**src/rtl/alu_pkg.sv**
```systemverilog
// Shared definitions for the ALU operand stage: ALU codes, operand selects,
// default widths and the output-register state type.
package alu_pkg;

   localparam int XLEN_DEF   = 32;
   localparam int REG_AW_DEF = 5;

   typedef enum logic [3:0] {
      ALU_ADD  = 4'b0000,
      ALU_SLL  = 4'b0001,
      ALU_SLT  = 4'b0010,
      ALU_SLTU = 4'b0011,
      ALU_XOR  = 4'b0100,
      ALU_SRL  = 4'b0101,
      ALU_OR   = 4'b0110,
      ALU_AND  = 4'b0111,
      ALU_SUB  = 4'b1000,
      ALU_SRA  = 4'b1101
   } alu_op_e;

   localparam logic [1:0] A_SEL_RS1  = 2'b00;
   localparam logic [1:0] A_SEL_PC   = 2'b01;
   localparam logic [1:0] A_SEL_ZERO = 2'b10;

   localparam logic [1:0] B_SEL_RS2  = 2'b00;
   localparam logic [1:0] B_SEL_IMM  = 2'b01;
   localparam logic [1:0] B_SEL_FOUR = 2'b10;

   typedef enum logic {
      ST_EMPTY = 1'b0,
      ST_FULL  = 1'b1
   } stage_state_e;

endpackage

```
**src/rtl/alu_operand_stage_if.sv**
```systemverilog
// Decode-side, bypass and execute-side signals of the ALU operand stage.
// master = surrounding pipeline, slave = the operand stage.
interface alu_operand_stage_if
   import alu_pkg::*;
#(
   parameter int XLEN   = XLEN_DEF,
   parameter int REG_AW = REG_AW_DEF
);
   logic              valid_w_i_h;
   logic              ready_w_o_h;
   logic [XLEN-1:0]   rs1_data_w_i;
   logic [XLEN-1:0]   rs2_data_w_i;
   logic [REG_AW-1:0] rs1_addr_w_i;
   logic [REG_AW-1:0] rs2_addr_w_i;
   logic [REG_AW-1:0] rd_addr_w_i;
   logic [XLEN-1:0]   imm_w_i;
   logic [XLEN-1:0]   pc_w_i;
   logic [1:0]        a_sel_w_i;
   logic [1:0]        b_sel_w_i;
   logic [3:0]        alu_control_w_i;
   logic              flush_w_i_h;
   logic              fwd_mem_en_w_i_h;
   logic              fwd_mem_load_w_i_h;
   logic [REG_AW-1:0] fwd_mem_rd_w_i;
   logic [XLEN-1:0]   fwd_mem_data_w_i;
   logic              fwd_wb_en_w_i_h;
   logic [REG_AW-1:0] fwd_wb_rd_w_i;
   logic [XLEN-1:0]   fwd_wb_data_w_i;
   logic              valid_w_o_h;
   logic              ready_w_i_h;
   logic [XLEN-1:0]   a_data_w_o;
   logic [XLEN-1:0]   b_data_w_o;
   logic [3:0]        alu_control_w_o;
   logic [XLEN-1:0]   store_data_w_o;
   logic [REG_AW-1:0] rd_addr_w_o;

   modport master (
      output valid_w_i_h, rs1_data_w_i, rs2_data_w_i, rs1_addr_w_i, rs2_addr_w_i,
             rd_addr_w_i, imm_w_i, pc_w_i, a_sel_w_i, b_sel_w_i, alu_control_w_i,
             flush_w_i_h, fwd_mem_en_w_i_h, fwd_mem_load_w_i_h, fwd_mem_rd_w_i,
             fwd_mem_data_w_i, fwd_wb_en_w_i_h, fwd_wb_rd_w_i, fwd_wb_data_w_i,
             ready_w_i_h,
      input  ready_w_o_h, valid_w_o_h, a_data_w_o, b_data_w_o, alu_control_w_o,
             store_data_w_o, rd_addr_w_o
   );

   modport slave (
      input  valid_w_i_h, rs1_data_w_i, rs2_data_w_i, rs1_addr_w_i, rs2_addr_w_i,
             rd_addr_w_i, imm_w_i, pc_w_i, a_sel_w_i, b_sel_w_i, alu_control_w_i,
             flush_w_i_h, fwd_mem_en_w_i_h, fwd_mem_load_w_i_h, fwd_mem_rd_w_i,
             fwd_mem_data_w_i, fwd_wb_en_w_i_h, fwd_wb_rd_w_i, fwd_wb_data_w_i,
             ready_w_i_h,
      output ready_w_o_h, valid_w_o_h, a_data_w_o, b_data_w_o, alu_control_w_o,
             store_data_w_o, rd_addr_w_o
   );

endinterface

```
**src/rtl/operand_fwd_mux.sv**
```systemverilog
// Per-source bypass select: EX/MEM result beats WB result beats register file.
// x0 and in-flight loads are never bypassed.
module operand_fwd_mux
   import alu_pkg::*;
#(
   parameter int XLEN   = XLEN_DEF,
   parameter int REG_AW = REG_AW_DEF
) (
   input  logic [REG_AW-1:0] addr,
   input  logic [XLEN-1:0]   rf_data,
   input  logic              mem_en,
   input  logic              mem_load,
   input  logic [REG_AW-1:0] mem_rd,
   input  logic [XLEN-1:0]   mem_data,
   input  logic              wb_en,
   input  logic [REG_AW-1:0] wb_rd,
   input  logic [XLEN-1:0]   wb_data,
   output logic [XLEN-1:0]   fwd_data
);

   logic src_nonzero;
   logic mem_hit;
   logic wb_hit;

   assign src_nonzero = (addr != '0);
   assign mem_hit     = mem_en && !mem_load && (mem_rd == addr) && src_nonzero;
   assign wb_hit      = wb_en && (wb_rd == addr) && src_nonzero;

   always_comb begin
      fwd_data = rf_data;
      if (mem_hit) begin
         fwd_data = mem_data;
      end else if (wb_hit) begin
         fwd_data = wb_data;
      end
   end

endmodule

```
**src/rtl/alu_operand_stage.sv**
```systemverilog
// Decode/execute register in front of the ALU: bypassed operand select,
// load-use stall and a one-entry valid/ready output register.
module alu_operand_stage
   import alu_pkg::*;
#(
   parameter int XLEN   = XLEN_DEF,
   parameter int REG_AW = REG_AW_DEF
) (
   input  logic                clk_w_i,
   input  logic                rst_w_i_l,
   alu_operand_stage_if.slave  bus
);

   logic [XLEN-1:0]   rs1_fwd;
   logic [XLEN-1:0]   rs2_fwd;
   logic [XLEN-1:0]   a_mux;
   logic [XLEN-1:0]   b_mux;
   logic              hazard;
   logic              ready;
   logic              accept;
   logic              vld_p0;
   stage_state_e      state_q;
   stage_state_e      state_d;
   logic [XLEN-1:0]   a_data_p0;
   logic [XLEN-1:0]   b_data_p0;
   logic [XLEN-1:0]   store_data_p0;
   logic [3:0]        alu_control_p0;
   logic [REG_AW-1:0] rd_addr_p0;

   operand_fwd_mux #(.XLEN(XLEN), .REG_AW(REG_AW)) u_fwd_rs1 (
      .addr     (bus.rs1_addr_w_i),
      .rf_data  (bus.rs1_data_w_i),
      .mem_en   (bus.fwd_mem_en_w_i_h),
      .mem_load (bus.fwd_mem_load_w_i_h),
      .mem_rd   (bus.fwd_mem_rd_w_i),
      .mem_data (bus.fwd_mem_data_w_i),
      .wb_en    (bus.fwd_wb_en_w_i_h),
      .wb_rd    (bus.fwd_wb_rd_w_i),
      .wb_data  (bus.fwd_wb_data_w_i),
      .fwd_data (rs1_fwd)
   );

   operand_fwd_mux #(.XLEN(XLEN), .REG_AW(REG_AW)) u_fwd_rs2 (
      .addr     (bus.rs2_addr_w_i),
      .rf_data  (bus.rs2_data_w_i),
      .mem_en   (bus.fwd_mem_en_w_i_h),
      .mem_load (bus.fwd_mem_load_w_i_h),
      .mem_rd   (bus.fwd_mem_rd_w_i),
      .mem_data (bus.fwd_mem_data_w_i),
      .wb_en    (bus.fwd_wb_en_w_i_h),
      .wb_rd    (bus.fwd_wb_rd_w_i),
      .wb_data  (bus.fwd_wb_data_w_i),
      .fwd_data (rs2_fwd)
   );

   always_comb begin
      case (bus.a_sel_w_i)
         A_SEL_PC:   a_mux = bus.pc_w_i;
         A_SEL_ZERO: a_mux = '0;
         default:    a_mux = rs1_fwd;
      endcase
   end

   always_comb begin
      case (bus.b_sel_w_i)
         B_SEL_IMM:  b_mux = bus.imm_w_i;
         B_SEL_FOUR: b_mux = XLEN'(4);
         default:    b_mux = rs2_fwd;
      endcase
   end

   // Both sources are checked whatever the selects say, so the stall is conservative.
   assign hazard = bus.valid_w_i_h && bus.fwd_mem_en_w_i_h && bus.fwd_mem_load_w_i_h &&
                   (bus.fwd_mem_rd_w_i != '0) &&
                   ((bus.fwd_mem_rd_w_i == bus.rs1_addr_w_i) ||
                    (bus.fwd_mem_rd_w_i == bus.rs2_addr_w_i));

   assign vld_p0 = (state_q == ST_FULL);
   assign ready  = (!vld_p0 || bus.ready_w_i_h) && !hazard;
   assign accept = bus.valid_w_i_h && ready && !bus.flush_w_i_h;

   always_ff @(posedge clk_w_i) begin
      if (!rst_w_i_l) begin
         state_q <= ST_EMPTY;
      end else begin
         state_q <= state_d;
      end
   end

   always_comb begin
      state_d = state_q;
      if (bus.flush_w_i_h) begin
         state_d = ST_EMPTY;
      end else if (accept) begin
         state_d = ST_FULL;
      end else if (vld_p0 && bus.ready_w_i_h) begin
         state_d = ST_EMPTY;
      end
   end

   // Stage p0: operands registered for the ALU, held bit-exact while not accepting.
   always_ff @(posedge clk_w_i) begin
      if (!rst_w_i_l) begin
         a_data_p0      <= '0;
         b_data_p0      <= '0;
         store_data_p0  <= '0;
         alu_control_p0 <= 4'(ALU_ADD);
         rd_addr_p0     <= '0;
      end else if (accept) begin
         a_data_p0      <= a_mux;
         b_data_p0      <= b_mux;
         store_data_p0  <= rs2_fwd;
         alu_control_p0 <= bus.alu_control_w_i;
         rd_addr_p0     <= bus.rd_addr_w_i;
      end
   end

   assign bus.ready_w_o_h     = ready;
   assign bus.valid_w_o_h     = vld_p0;
   assign bus.a_data_w_o      = a_data_p0;
   assign bus.b_data_w_o      = b_data_p0;
   assign bus.store_data_w_o  = store_data_p0;
   assign bus.alu_control_w_o = alu_control_p0;
   assign bus.rd_addr_w_o     = rd_addr_p0;

endmodule
```
**src/flat_wrapper.sv**
```systemverilog
// flat-port wrapper written by rule: the top's interface ports become plain ports
module alu_operand_stage_flat import alu_pkg::*;
#(
   parameter int XLEN   = XLEN_DEF,
   parameter int REG_AW = REG_AW_DEF
)
  (clk_w_i, rst_w_i_l, bus_valid_w_i_h, bus_rs1_data_w_i, bus_rs2_data_w_i, bus_rs1_addr_w_i, bus_rs2_addr_w_i, bus_rd_addr_w_i, bus_imm_w_i, bus_pc_w_i, bus_a_sel_w_i, bus_b_sel_w_i, bus_alu_control_w_i, bus_flush_w_i_h, bus_fwd_mem_en_w_i_h, bus_fwd_mem_load_w_i_h, bus_fwd_mem_rd_w_i, bus_fwd_mem_data_w_i, bus_fwd_wb_en_w_i_h, bus_fwd_wb_rd_w_i, bus_fwd_wb_data_w_i, bus_ready_w_i_h, bus_ready_w_o_h, bus_valid_w_o_h, bus_a_data_w_o, bus_b_data_w_o, bus_alu_control_w_o, bus_store_data_w_o, bus_rd_addr_w_o);
  alu_operand_stage_if #(.XLEN(XLEN), .REG_AW(REG_AW)) bus_i ();
  input  logic clk_w_i;
  input  logic rst_w_i_l;
  input wire logic [$bits(bus_i.valid_w_i_h)-1:0] bus_valid_w_i_h;
  input wire logic [$bits(bus_i.rs1_data_w_i)-1:0] bus_rs1_data_w_i;
  input wire logic [$bits(bus_i.rs2_data_w_i)-1:0] bus_rs2_data_w_i;
  input wire logic [$bits(bus_i.rs1_addr_w_i)-1:0] bus_rs1_addr_w_i;
  input wire logic [$bits(bus_i.rs2_addr_w_i)-1:0] bus_rs2_addr_w_i;
  input wire logic [$bits(bus_i.rd_addr_w_i)-1:0] bus_rd_addr_w_i;
  input wire logic [$bits(bus_i.imm_w_i)-1:0] bus_imm_w_i;
  input wire logic [$bits(bus_i.pc_w_i)-1:0] bus_pc_w_i;
  input wire logic [$bits(bus_i.a_sel_w_i)-1:0] bus_a_sel_w_i;
  input wire logic [$bits(bus_i.b_sel_w_i)-1:0] bus_b_sel_w_i;
  input wire logic [$bits(bus_i.alu_control_w_i)-1:0] bus_alu_control_w_i;
  input wire logic [$bits(bus_i.flush_w_i_h)-1:0] bus_flush_w_i_h;
  input wire logic [$bits(bus_i.fwd_mem_en_w_i_h)-1:0] bus_fwd_mem_en_w_i_h;
  input wire logic [$bits(bus_i.fwd_mem_load_w_i_h)-1:0] bus_fwd_mem_load_w_i_h;
  input wire logic [$bits(bus_i.fwd_mem_rd_w_i)-1:0] bus_fwd_mem_rd_w_i;
  input wire logic [$bits(bus_i.fwd_mem_data_w_i)-1:0] bus_fwd_mem_data_w_i;
  input wire logic [$bits(bus_i.fwd_wb_en_w_i_h)-1:0] bus_fwd_wb_en_w_i_h;
  input wire logic [$bits(bus_i.fwd_wb_rd_w_i)-1:0] bus_fwd_wb_rd_w_i;
  input wire logic [$bits(bus_i.fwd_wb_data_w_i)-1:0] bus_fwd_wb_data_w_i;
  input wire logic [$bits(bus_i.ready_w_i_h)-1:0] bus_ready_w_i_h;
  output wire logic [$bits(bus_i.ready_w_o_h)-1:0] bus_ready_w_o_h;
  output wire logic [$bits(bus_i.valid_w_o_h)-1:0] bus_valid_w_o_h;
  output wire logic [$bits(bus_i.a_data_w_o)-1:0] bus_a_data_w_o;
  output wire logic [$bits(bus_i.b_data_w_o)-1:0] bus_b_data_w_o;
  output wire logic [$bits(bus_i.alu_control_w_o)-1:0] bus_alu_control_w_o;
  output wire logic [$bits(bus_i.store_data_w_o)-1:0] bus_store_data_w_o;
  output wire logic [$bits(bus_i.rd_addr_w_o)-1:0] bus_rd_addr_w_o;
  assign bus_i.valid_w_i_h = bus_valid_w_i_h;
  assign bus_i.rs1_data_w_i = bus_rs1_data_w_i;
  assign bus_i.rs2_data_w_i = bus_rs2_data_w_i;
  assign bus_i.rs1_addr_w_i = bus_rs1_addr_w_i;
  assign bus_i.rs2_addr_w_i = bus_rs2_addr_w_i;
  assign bus_i.rd_addr_w_i = bus_rd_addr_w_i;
  assign bus_i.imm_w_i = bus_imm_w_i;
  assign bus_i.pc_w_i = bus_pc_w_i;
  assign bus_i.a_sel_w_i = bus_a_sel_w_i;
  assign bus_i.b_sel_w_i = bus_b_sel_w_i;
  assign bus_i.alu_control_w_i = bus_alu_control_w_i;
  assign bus_i.flush_w_i_h = bus_flush_w_i_h;
  assign bus_i.fwd_mem_en_w_i_h = bus_fwd_mem_en_w_i_h;
  assign bus_i.fwd_mem_load_w_i_h = bus_fwd_mem_load_w_i_h;
  assign bus_i.fwd_mem_rd_w_i = bus_fwd_mem_rd_w_i;
  assign bus_i.fwd_mem_data_w_i = bus_fwd_mem_data_w_i;
  assign bus_i.fwd_wb_en_w_i_h = bus_fwd_wb_en_w_i_h;
  assign bus_i.fwd_wb_rd_w_i = bus_fwd_wb_rd_w_i;
  assign bus_i.fwd_wb_data_w_i = bus_fwd_wb_data_w_i;
  assign bus_i.ready_w_i_h = bus_ready_w_i_h;
  assign bus_ready_w_o_h = bus_i.ready_w_o_h;
  assign bus_valid_w_o_h = bus_i.valid_w_o_h;
  assign bus_a_data_w_o = bus_i.a_data_w_o;
  assign bus_b_data_w_o = bus_i.b_data_w_o;
  assign bus_alu_control_w_o = bus_i.alu_control_w_o;
  assign bus_store_data_w_o = bus_i.store_data_w_o;
  assign bus_rd_addr_w_o = bus_i.rd_addr_w_o;
  alu_operand_stage #(.XLEN(XLEN), .REG_AW(REG_AW)) u_core (.clk_w_i(clk_w_i), .rst_w_i_l(rst_w_i_l), .bus(bus_i));
endmodule
```
**config.mk**
```make
export PLATFORM = asap7
export DESIGN_NAME = alu_operand_stage_flat
export DESIGN_NICKNAME = d
export VERILOG_FILES = /design/src/rtl/alu_pkg.sv /design/src/rtl/alu_operand_stage_if.sv /design/src/rtl/operand_fwd_mux.sv /design/src/rtl/alu_operand_stage.sv /design/src/flat_wrapper.sv
export SDC_FILE = /design/constraint.sdc
export NUM_CORES = 1
export LEC_CHECK = 0
export BUFFER_PORTS_ARGS = -buffer_cell BUFx2_ASAP7_75t_R
export CORE_ASPECT_RATIO = 0.7
export CORE_UTILIZATION = 45
export CORNER = TC
export CTS_BUF_LIST = BUFx4_ASAP7_75t_R BUFx8_ASAP7_75t_R BUFx16f_ASAP7_75t_R
export DETAILED_ROUTE_END_ITERATION = 7
export GPL_ROUTABILITY_DRIVEN = 0
export PLACE_DENSITY = 0.75
export SYNTH_ARGS = -nofsm -noshare
export SYNTH_HDL_FRONTEND = slang
export SYNTH_SLANG_ARGS = --single-unit
export TNS_END_PERCENT = 1
```
**constraint.sdc**
```tcl
# times in ps, capacitances in fF
create_clock -name clk_w_i -period 880 [get_ports clk_w_i]
set_input_delay 264 -clock clk_w_i [delete_from_list [all_inputs] [get_ports clk_w_i]]
set_output_delay 264 -clock clk_w_i [all_outputs]
set_load 1 [all_outputs]
```
==> flow_summary.toml, run 1 <==
[status]
outcome = "finished clean"

[timing]
slew_headroom_pct = 21.7
rsz0062_at_grt = "no"
fin_setup_tns_ps = 0
clock_skew_ps = 5.28
period_needed_ps = 732
hold_viol = 0
fmax_mhz = 1370
finalCritPeriodShare_pct = 83.1
setup_violations = 0
tightest_slew_ps = 250
report.final.slew_viol_count = 0
whs_ps = 75.2

[power]
p_leak_nw = 112
p_total_uw = 360
powerDensity_mw_per_mm2 = 2790
irDropWorstVdd_mv = 1.03

[synth]
yosysTopAreaCell = "DFFHQNx1"
postSynthAreaPerCell_um2 = 0.120
synth_ff_type = "DFFHQNx1"
netlist.area_leader.share_pct = 29.2
synthTopCellsByCount = "122 x INVx1, 106 x DFFHQNx1, 106 x OA211x2"
synth_most_common_cell = "INVx1"
synth_fp_nets = 1114
netlist_instances = 881
yosys_warnings = 1
netlist_area_um2 = 106
async_reset_ff_share_pct = 0
synthTopCellsByArea = "DFFHQNx1 29%, AO221x1 14%, OA211x2 12%, OA21x2 9.5%, BUFx2 6.0%"
synth_cell_types = 26
synth-seq-area-share_pct = 29.2
ys_ff_latch = 106

[routing]
dr.pass1.iters = 5
detailroute.via_count = 10400
route.detailed.drc = 0
m3_wirelength_mm = 1.40
postRouteAntennaNets = 0
wl_per_cell_um = 2.89
via_per_inst = 8.38
drt-m2-wl_mm = 1.24
dr.first_iter.drc_count = 352
routed_wl_mm = 3.60
wl_m4_um = 709

[clocking]
clk_latency_ps = 69
root_buffer = "BUFx4"
tritoncts = "built"
cts-hold-fix-buffers = 0
h-tree-depth = 3
cts_setup_buffers = 0
cts_resized = 0
numCtsBuffers = 9
max-clock-path-buffers = 2
clock-sinks = 106
cts.clk_slew.worst_paths_ps = 31

[setup_path]
crit_path_max_fanout = 5
endpoint_kind = "output port"
required_ps = 616
startpoint_type = "input port"
crit_type = "in -> out"
crit_arrival_ps = 468

[layout]
diodes = 0
fill_cells = 1329
drive_above_1_share_pct = 57.6
syn2layout_area_growth_pct = 21.7
nets = 1378

[placement]
hpwl_mm = 2.56
port_buffers = 339

[floorplanning]
die_w_um = 20.3
ioPinCount = 340
die_area_um2 = 301
dieHeight_um = 14.8
rows = 47
core-area_um2 = 232
initial_utilization_pct = 45.7

[global_route]
gr-total-overflow = 0
grt_max_degree = 98
grt_pass1_wl_mm = 5.15
grt_use_total_pct = 13.7
grt_pass1_vias = 9145

[worst_hold_path]
min_path_type = "reg -> reg"

[flow_run]
drv_cap = 0
power breakdown:
group          internal, mW  switching [mW]  leakage, nW  total [mW]
combinational        0.0634          0.0531         86.3       0.117
clock                0.0371          0.0496         2.41      0.0868
sequential            0.154         0.00250         23.8       0.156
total                 0.254           0.105          112       0.360
metrics by stage:
step                      utilization, %  setup slack [ps]  instances  cell area [um^2]
after floorplan                        -               159        881               106
after CTS                           55.6               149       1244               129
final                               55.6               148       1244               129
after global placement              54.7               150       1228               127
after detailed placement            54.7               149       1228               127
after global routing                55.6               143       1244               129
kinds of logic after synthesis:
| kind of cell | share of synthesized area, % |
|---|---|
| AOI/OAI and AO/OA | 41.4 |
| xor gates and xnor gates | 2.88 |
| buffers and inverters | 12.0 |
| DFF | 29.2 |
| and+or+nand+nor | 14.6 |
cell type report:
cell class | instances | area, um^2 | share of cell area (%)
multi-input cells | 558 | 62.2 | 48.3
flip-flops and latches | 106 | 30.9 | 24.0
repair buffers | 348 | 25.6 | 19.9
inverters | 122 | 5.34 | 4.15
well taps | 94 | 2.74 | 2.13
clock buffers | 13 | 1.69 | 1.31
clock inverters | 3 | 0.219 | 0.170
sequential cells by signal, summed over array words and instances (netlist names):
name	count
u_core.bus.store_data_w_o	32
u_core.bus.b_data_w_o	32
u_core.bus.valid_w_o_h	1
u_core.bus.rd_addr_w_o	5
u_core.bus.a_data_w_o	32
u_core.bus.alu_control_w_o	4
routing by layer:
layer  vias up  track usage, %  part of all wire (%)
M1        3797               -                     -
M2        5328            31.2                    34
M3        1095            22.3                    39
M4         205            8.86                    20
M5           0            6.04                   7.0
M6           0               0                     0
M7           -               0                     0
path summary, 6_finish.rpt:
kind	from	endpoint	slack [ps]	depth (start not counted)
setup / recovery	bus_fwd_mem_rd_w_i[2]	bus_ready_w_o_h	148	7
hold / removal	u_core.bus.a_data_w_o[4]	u_core.bus.a_data_w_o[4]	75	2
setup reg to reg	u_core.bus.valid_w_o_h	u_core.bus.a_data_w_o[7]	513	7
hold reg to reg	u_core.bus.a_data_w_o[4]	u_core.bus.a_data_w_o[4]	75	2
placed cells by master (no fill, tap or decap):
cell	instances
AND2x2	4
AND3x1	68
AND4x1	35
AO21x1	34
AO21x2	30
AO221x1	100
AOI221x1	2
BUFx16f	1
BUFx2	338
BUFx3	8
BUFx4	10
BUFx6f	2
BUFx8	2
DFFHQNx1	106
INVx1	122
INVx2	2
INVx5	1
NAND2x1	5
NAND3x1	1
NOR2x1	6
NOR3x1	1
OA211x2	106
OA21x2	98
OA31x2	1
OAI21x1	1
OR2x2	40
OR3x1	2
OR5x1	5
XNOR2x2	12
XOR2x2	7
worst max-delay path, cell delays in order:
cell and delay [ps]:
BUFx2 22, XOR2x2 30, OR5x1 54, OA31x2 39, NOR2x1 20, NOR2x1 15
BUFx2 22
(Power assumes the default switching activity.)
==> run 2: changes to the inputs <==
- clock period: 880 -> 752 ps (I/O delays scaled with it)
==> flow_summary.toml, run 2 (synthesis gave the netlist of run 1 again) <==
[status]
outcome = "finished clean"

[routing]
drt-m2-wl_mm = 1.25
postRouteAntennaNets = 0
dr.pass1.iters = 4
via_per_inst = 8.46
routed_wl_mm = 3.63
m3_wirelength_mm = 1.43
dr.first_iter.drc_count = 361
wl_m4_um = 726
wl_per_cell_um = 2.92
route.detailed.drc = 0
detailroute.via_count = 10500

[placement]
preCtsSetupSlack_ps = 99.7
place_inst = 1228
hpwl_mm = 2.52
port_buffers = 339

[layout]
drive_above_1_share_pct = 57.6
diodes = 0
instances_no_fill = 1244
seq_area_um2 = 30.9
layout_commonest_cell = "BUFx2"
nets = 1378
multiInputGateArea_um2 = 62.2
fill_cells = 1285
final_cell_mix = "338 x BUFx2, 122 x INVx1, 106 x OA211x2, 106 x DFFHQNx1, 100 x AO221x1"
syn2layout_area_growth_pct = 21.9

[global_route]
gr-total-overflow = 0
grt_pass1_wl_mm = 5.25
grt_use_m3_pct = 22.6
busiest_layer = "M2"
grt_max_degree = 106
grt_pass1_vias = 9188
grt_use_m2_pct = 32.6
grt_use_total_pct = 13.9
grt.m4_usage_pct = 8.34

[timing]
rsz0062_at_grt = "no"
setup_violations = 0
report.final.slew_viol_count = 0
fmax_mhz = 1530
hold_viol = 0
clock_skew_ps = 4.35
layout_setup_ws_ps = 98.0
period_needed_ps = 654
finalCritPeriodShare_pct = 87.0
slew_headroom_pct = 9.71
tightest_slew_ps = 289
fin_setup_tns_ps = 0

[clocking]
clock-sinks = 106
cts.clk_slew.worst_paths_ps = 37
tritoncts = "built"
cts_setup_buffers = 0
cts_resized = 0
cts-hold-fix-buffers = 0
max-clock-path-buffers = 2
h-tree-depth = 3
clk_latency_ps = 68
numCtsBuffers = 9
root_buffer = "BUFx4"

[floorplanning]
ioPinCount = 340
core-area_um2 = 232
die_area_um2 = 301
die_w_um = 20.3
dieHeight_um = 14.8
rows = 47
initial_utilization_pct = 45.7

[power]
irDropWorstVdd_mv = 1.60
powerDensity_mw_per_mm2 = 3250
p_leak_nw = 112

[setup_path]
endpoint_kind = "output port"
slowest_delay_ps = 55
crit_type = "in -> out"
required_ps = 526
crit_arrival_ps = 428
crit_path_cell_trace = "BUFx2 -> XOR2x2 -> OR5x1 -> OA31x2 -> NOR2x1 -> NOR2x1 -> BUFx2"
startpoint_type = "input port"
crit_path_max_fanout = 5
cp_slowest_cell = "OR5x1"

[flow_run]
drv_cap = 0

[worst_hold_path]
min_path_type = "reg -> reg"
==> run 2: changes by cell type in the layout (fill, tap and decap cells not counted) <==
cell / change
BUFx16f: -1
BUFx4: -1
CKINVDCx6p67: +1
INVx2: -2
INVx5: +2
INVx6: +1
==> run 2: area by class of cell <==
cell class,count,share of cell area (%)
Clock buffer,11,0.985
Clock inverter,5,0.600
Inverter,122,4.14
Multi-Input combinational cell,558,48.3
Sequential cell,106,24.0
Tap cell,94,2.13
Timing Repair Buffer,348,19.9
==> run 2: final timing paths <==
check / from / to / slack (ps) / cells past startpoint
hold reg to reg: u_core.bus.alu_control_w_o[2] / u_core.bus.alu_control_w_o[2] / 75 / 2
setup / recovery: bus_fwd_mem_rd_w_i[2] / bus_ready_w_o_h / 98 / 7
setup reg to reg: u_core.bus.valid_w_o_h / u_core.bus.a_data_w_o[18] / 418 / 7
hold / removal: u_core.bus.alu_control_w_o[2] / u_core.bus.alu_control_w_o[2] / 75 / 2
==> run 2: routing by layer <==
layer  vias to the layer above  part of all wire [%]
M1                        3797                     -
M2                        5324                    34
M3                        1202                    39
M4                         201                    20
M5                           2                   6.3
M6                           2                     0
M7                           -                     0
==> run 2: report_power, final <==
part	total (mW)	internal (mW)	switching [mW]
clock network	0.0990	0.0355	0.0635
logic	0.137	0.0745	0.0623
registers	0.183	0.180	0.00296
==> run 2: through the flow <==
| step | power (mW) | area (um^2) | utilization (%) | hold WS (ps) |
|---|---|---|---|---|
| 6_report | 0.419 | 129 | 55.6 | 74.7 |
| 2_1_floorplan | 0.282 | 106 | - | 77.6 |
| 3_5_place_dp | 0.326 | 127 | 54.7 | 75.3 |
| 5_1_grt | 0.429 | 129 | 55.6 | 75.8 |
| 3_3_place_gp | 0.325 | 127 | 54.7 | 75.1 |
| 4_1_cts | 0.419 | 129 | 55.6 | 75.1 |
==> run 2: worst max-delay path: cells and delay by family <==
kind | cells | cell delay (ps)
buffers and inverters | 2 | 44
AND/OR/NAND/NOR | 3 | 88
AO/OA/AOI/OAI | 1 | 40
XOR/XNOR | 1 | 29
==> run 3: changes to the inputs <==
- CORE_ASPECT_RATIO: 0.7 -> 0.75
==> flow_summary.toml, run 3 (synthesis gave the netlist of run 1 again) <==
[layout]
drive_above_1_share_pct = 57.6
fill_cells = 1279
finish.utilization_pct = 56.4
layout_commonest_cell = "BUFx2"
nets = 1381
diodes = 0
seq_area_um2 = 30.9
final_cell_mix = "338 x BUFx2, 122 x INVx1, 106 x OA211x2, 106 x DFFHQNx1, 100 x AO221x1"
syn2layout_area_growth_pct = 22.2
multiInputGateArea_um2 = 62.2
instances_no_fill = 1248
design_area_um2 = 129

[timing]
period_needed_ps = 652
clock_skew_ps = 3.79
slew_headroom_pct = 16.0
setup_violations = 0
fmax_mhz = 1530
rsz0062_at_grt = "no"
hold_viol = 0
fin_setup_tns_ps = 0
tightest_slew_ps = 269
finalCritPeriodShare_pct = 86.7
report.final.slew_viol_count = 0

[setup_path]
rr_startpoint = "u_core.bus.valid_w_o_h"
crit_arrival_ps = 426
slowest_delay_ps = 54
startpoint_type = "input port"
crit_type = "in -> out"
endpoint_kind = "output port"
required_ps = 526
crit_path_max_fanout = 5
startpoint = "bus_fwd_mem_rd_w_i[2]"
cp_slowest_cell = "OR5x1"
crit_path_cell_trace = "BUFx2 -> XOR2x2 -> OR5x1 -> OA31x2 -> NOR2x1 -> NOR2x1 -> BUFx2"
r2r_cells = 7

[routing]
dr.first_iter.drc_count = 372
detailroute.via_count = 10500
routed_wl_mm = 3.69
drt-m2-wl_mm = 1.23
wl_per_cell_um = 2.96
wl_m4_um = 750
route.detailed.drc = 0
via_per_inst = 8.43
postRouteAntennaNets = 0
dr.pass1.iters = 4
m3_wirelength_mm = 1.49

[clocking]
cts_setup_buffers = 0
clk_latency_ps = 68
numCtsBuffers = 9
h-tree-depth = 3
cts-hold-fix-buffers = 0
root_buffer = "BUFx4"
clock-sinks = 106
tritoncts = "built"
cts_resized = 0
cts.clk_slew.worst_paths_ps = 32
max-clock-path-buffers = 2

[global_route]
grt_max_degree = 84
grt_pass1_vias = 9330
gr-total-overflow = 0
grt_pass1_wl_mm = 5.32
grt_use_total_pct = 14.3

[floorplanning]
initial_utilization_pct = 46.2
ioPinCount = 340
dieHeight_um = 15.3
rows = 48
core-area_um2 = 229
die_area_um2 = 301
die_w_um = 19.7

[placement]
port_buffers = 339
hpwl_mm = 2.55
place_inst = 1233
placed_cell_area_um2 = 127

[status]
outcome = "finished clean"

[worst_hold_path]
hold_depth = 2
min_path_type = "reg -> reg"
worstHoldStart = "u_core.bus.a_data_w_o[1]"

[power]
p_leak_nw = 113
p_total_uw = 420
irDropWorstVdd_mv = 1.24
powerDensity_mw_per_mm2 = 3250

[flow_run]
drv_cap = 0
==> run 3: cell types whose count changed in the layout (fill, tap and decap cells not counted) <==
cell     previous run  this run
BUFx6f              2         3
BUFx8               2         0
BUFx16f             0         1
INVx5               3         1
BUFx3               8        10
INVx6               1         2
INVx3               0         1
==> run 3: cell type report <==
cell class	count	share of cell area, %
clock buffer	10	0.959
clock inverter	5	0.587
inverter	122	4.13
multi-input combinational	558	48.1
sequential	106	23.9
tap	96	2.17
timing repair buffer	351	20.1
==> run 3: final timing paths <==
path                                             endpoint  slack (ps)
worst max-delay path                      bus_ready_w_o_h         100
worst min-delay path             u_core.bus.a_data_w_o[1]          75
worst max register to register  u_core.bus.b_data_w_o[30]         387
worst min register to register   u_core.bus.a_data_w_o[1]          75
==> run 3: layer usage <==
layer,global-route usage [%],vias up,part of all wire [%]
M4,9.04,203,20
M1,-,3802,-
M5,4.83,4,5.8
M7,0,-,0
M2,32.1,5392,33
M3,24.6,1125,40
M6,0,0,0.19
==> run 3: power breakdown <==
group	switching (mW)	internal, mW	total (mW)
logic	0.0627	0.0744	0.137
registers	0.00290	0.180	0.183
clock network	0.0651	0.0354	0.101
==> run 3: worst max-delay path, delay by kind of cell <==
| kind | cells | cell delay [ps] |
|---|---|---|
| AO/OA/AOI/OAI | 1 | 39 |
| buffers and inverters | 2 | 44 |
| XOR/XNOR | 1 | 29 |
| AND/OR/NAND/NOR | 3 | 87 |
==> run 3: stage by stage <==
| step | hold WS, ps | setup WS (ps) |
|---|---|---|
| after floorplan | 77.6 | 108 |
| after detailed placement | 75.2 | 100 |
| final | 74.9 | 100 |
| after CTS | 75.1 | 100 |
| after global placement | 75.3 | 100 |
| after global routing | 76.1 | 95.6 |
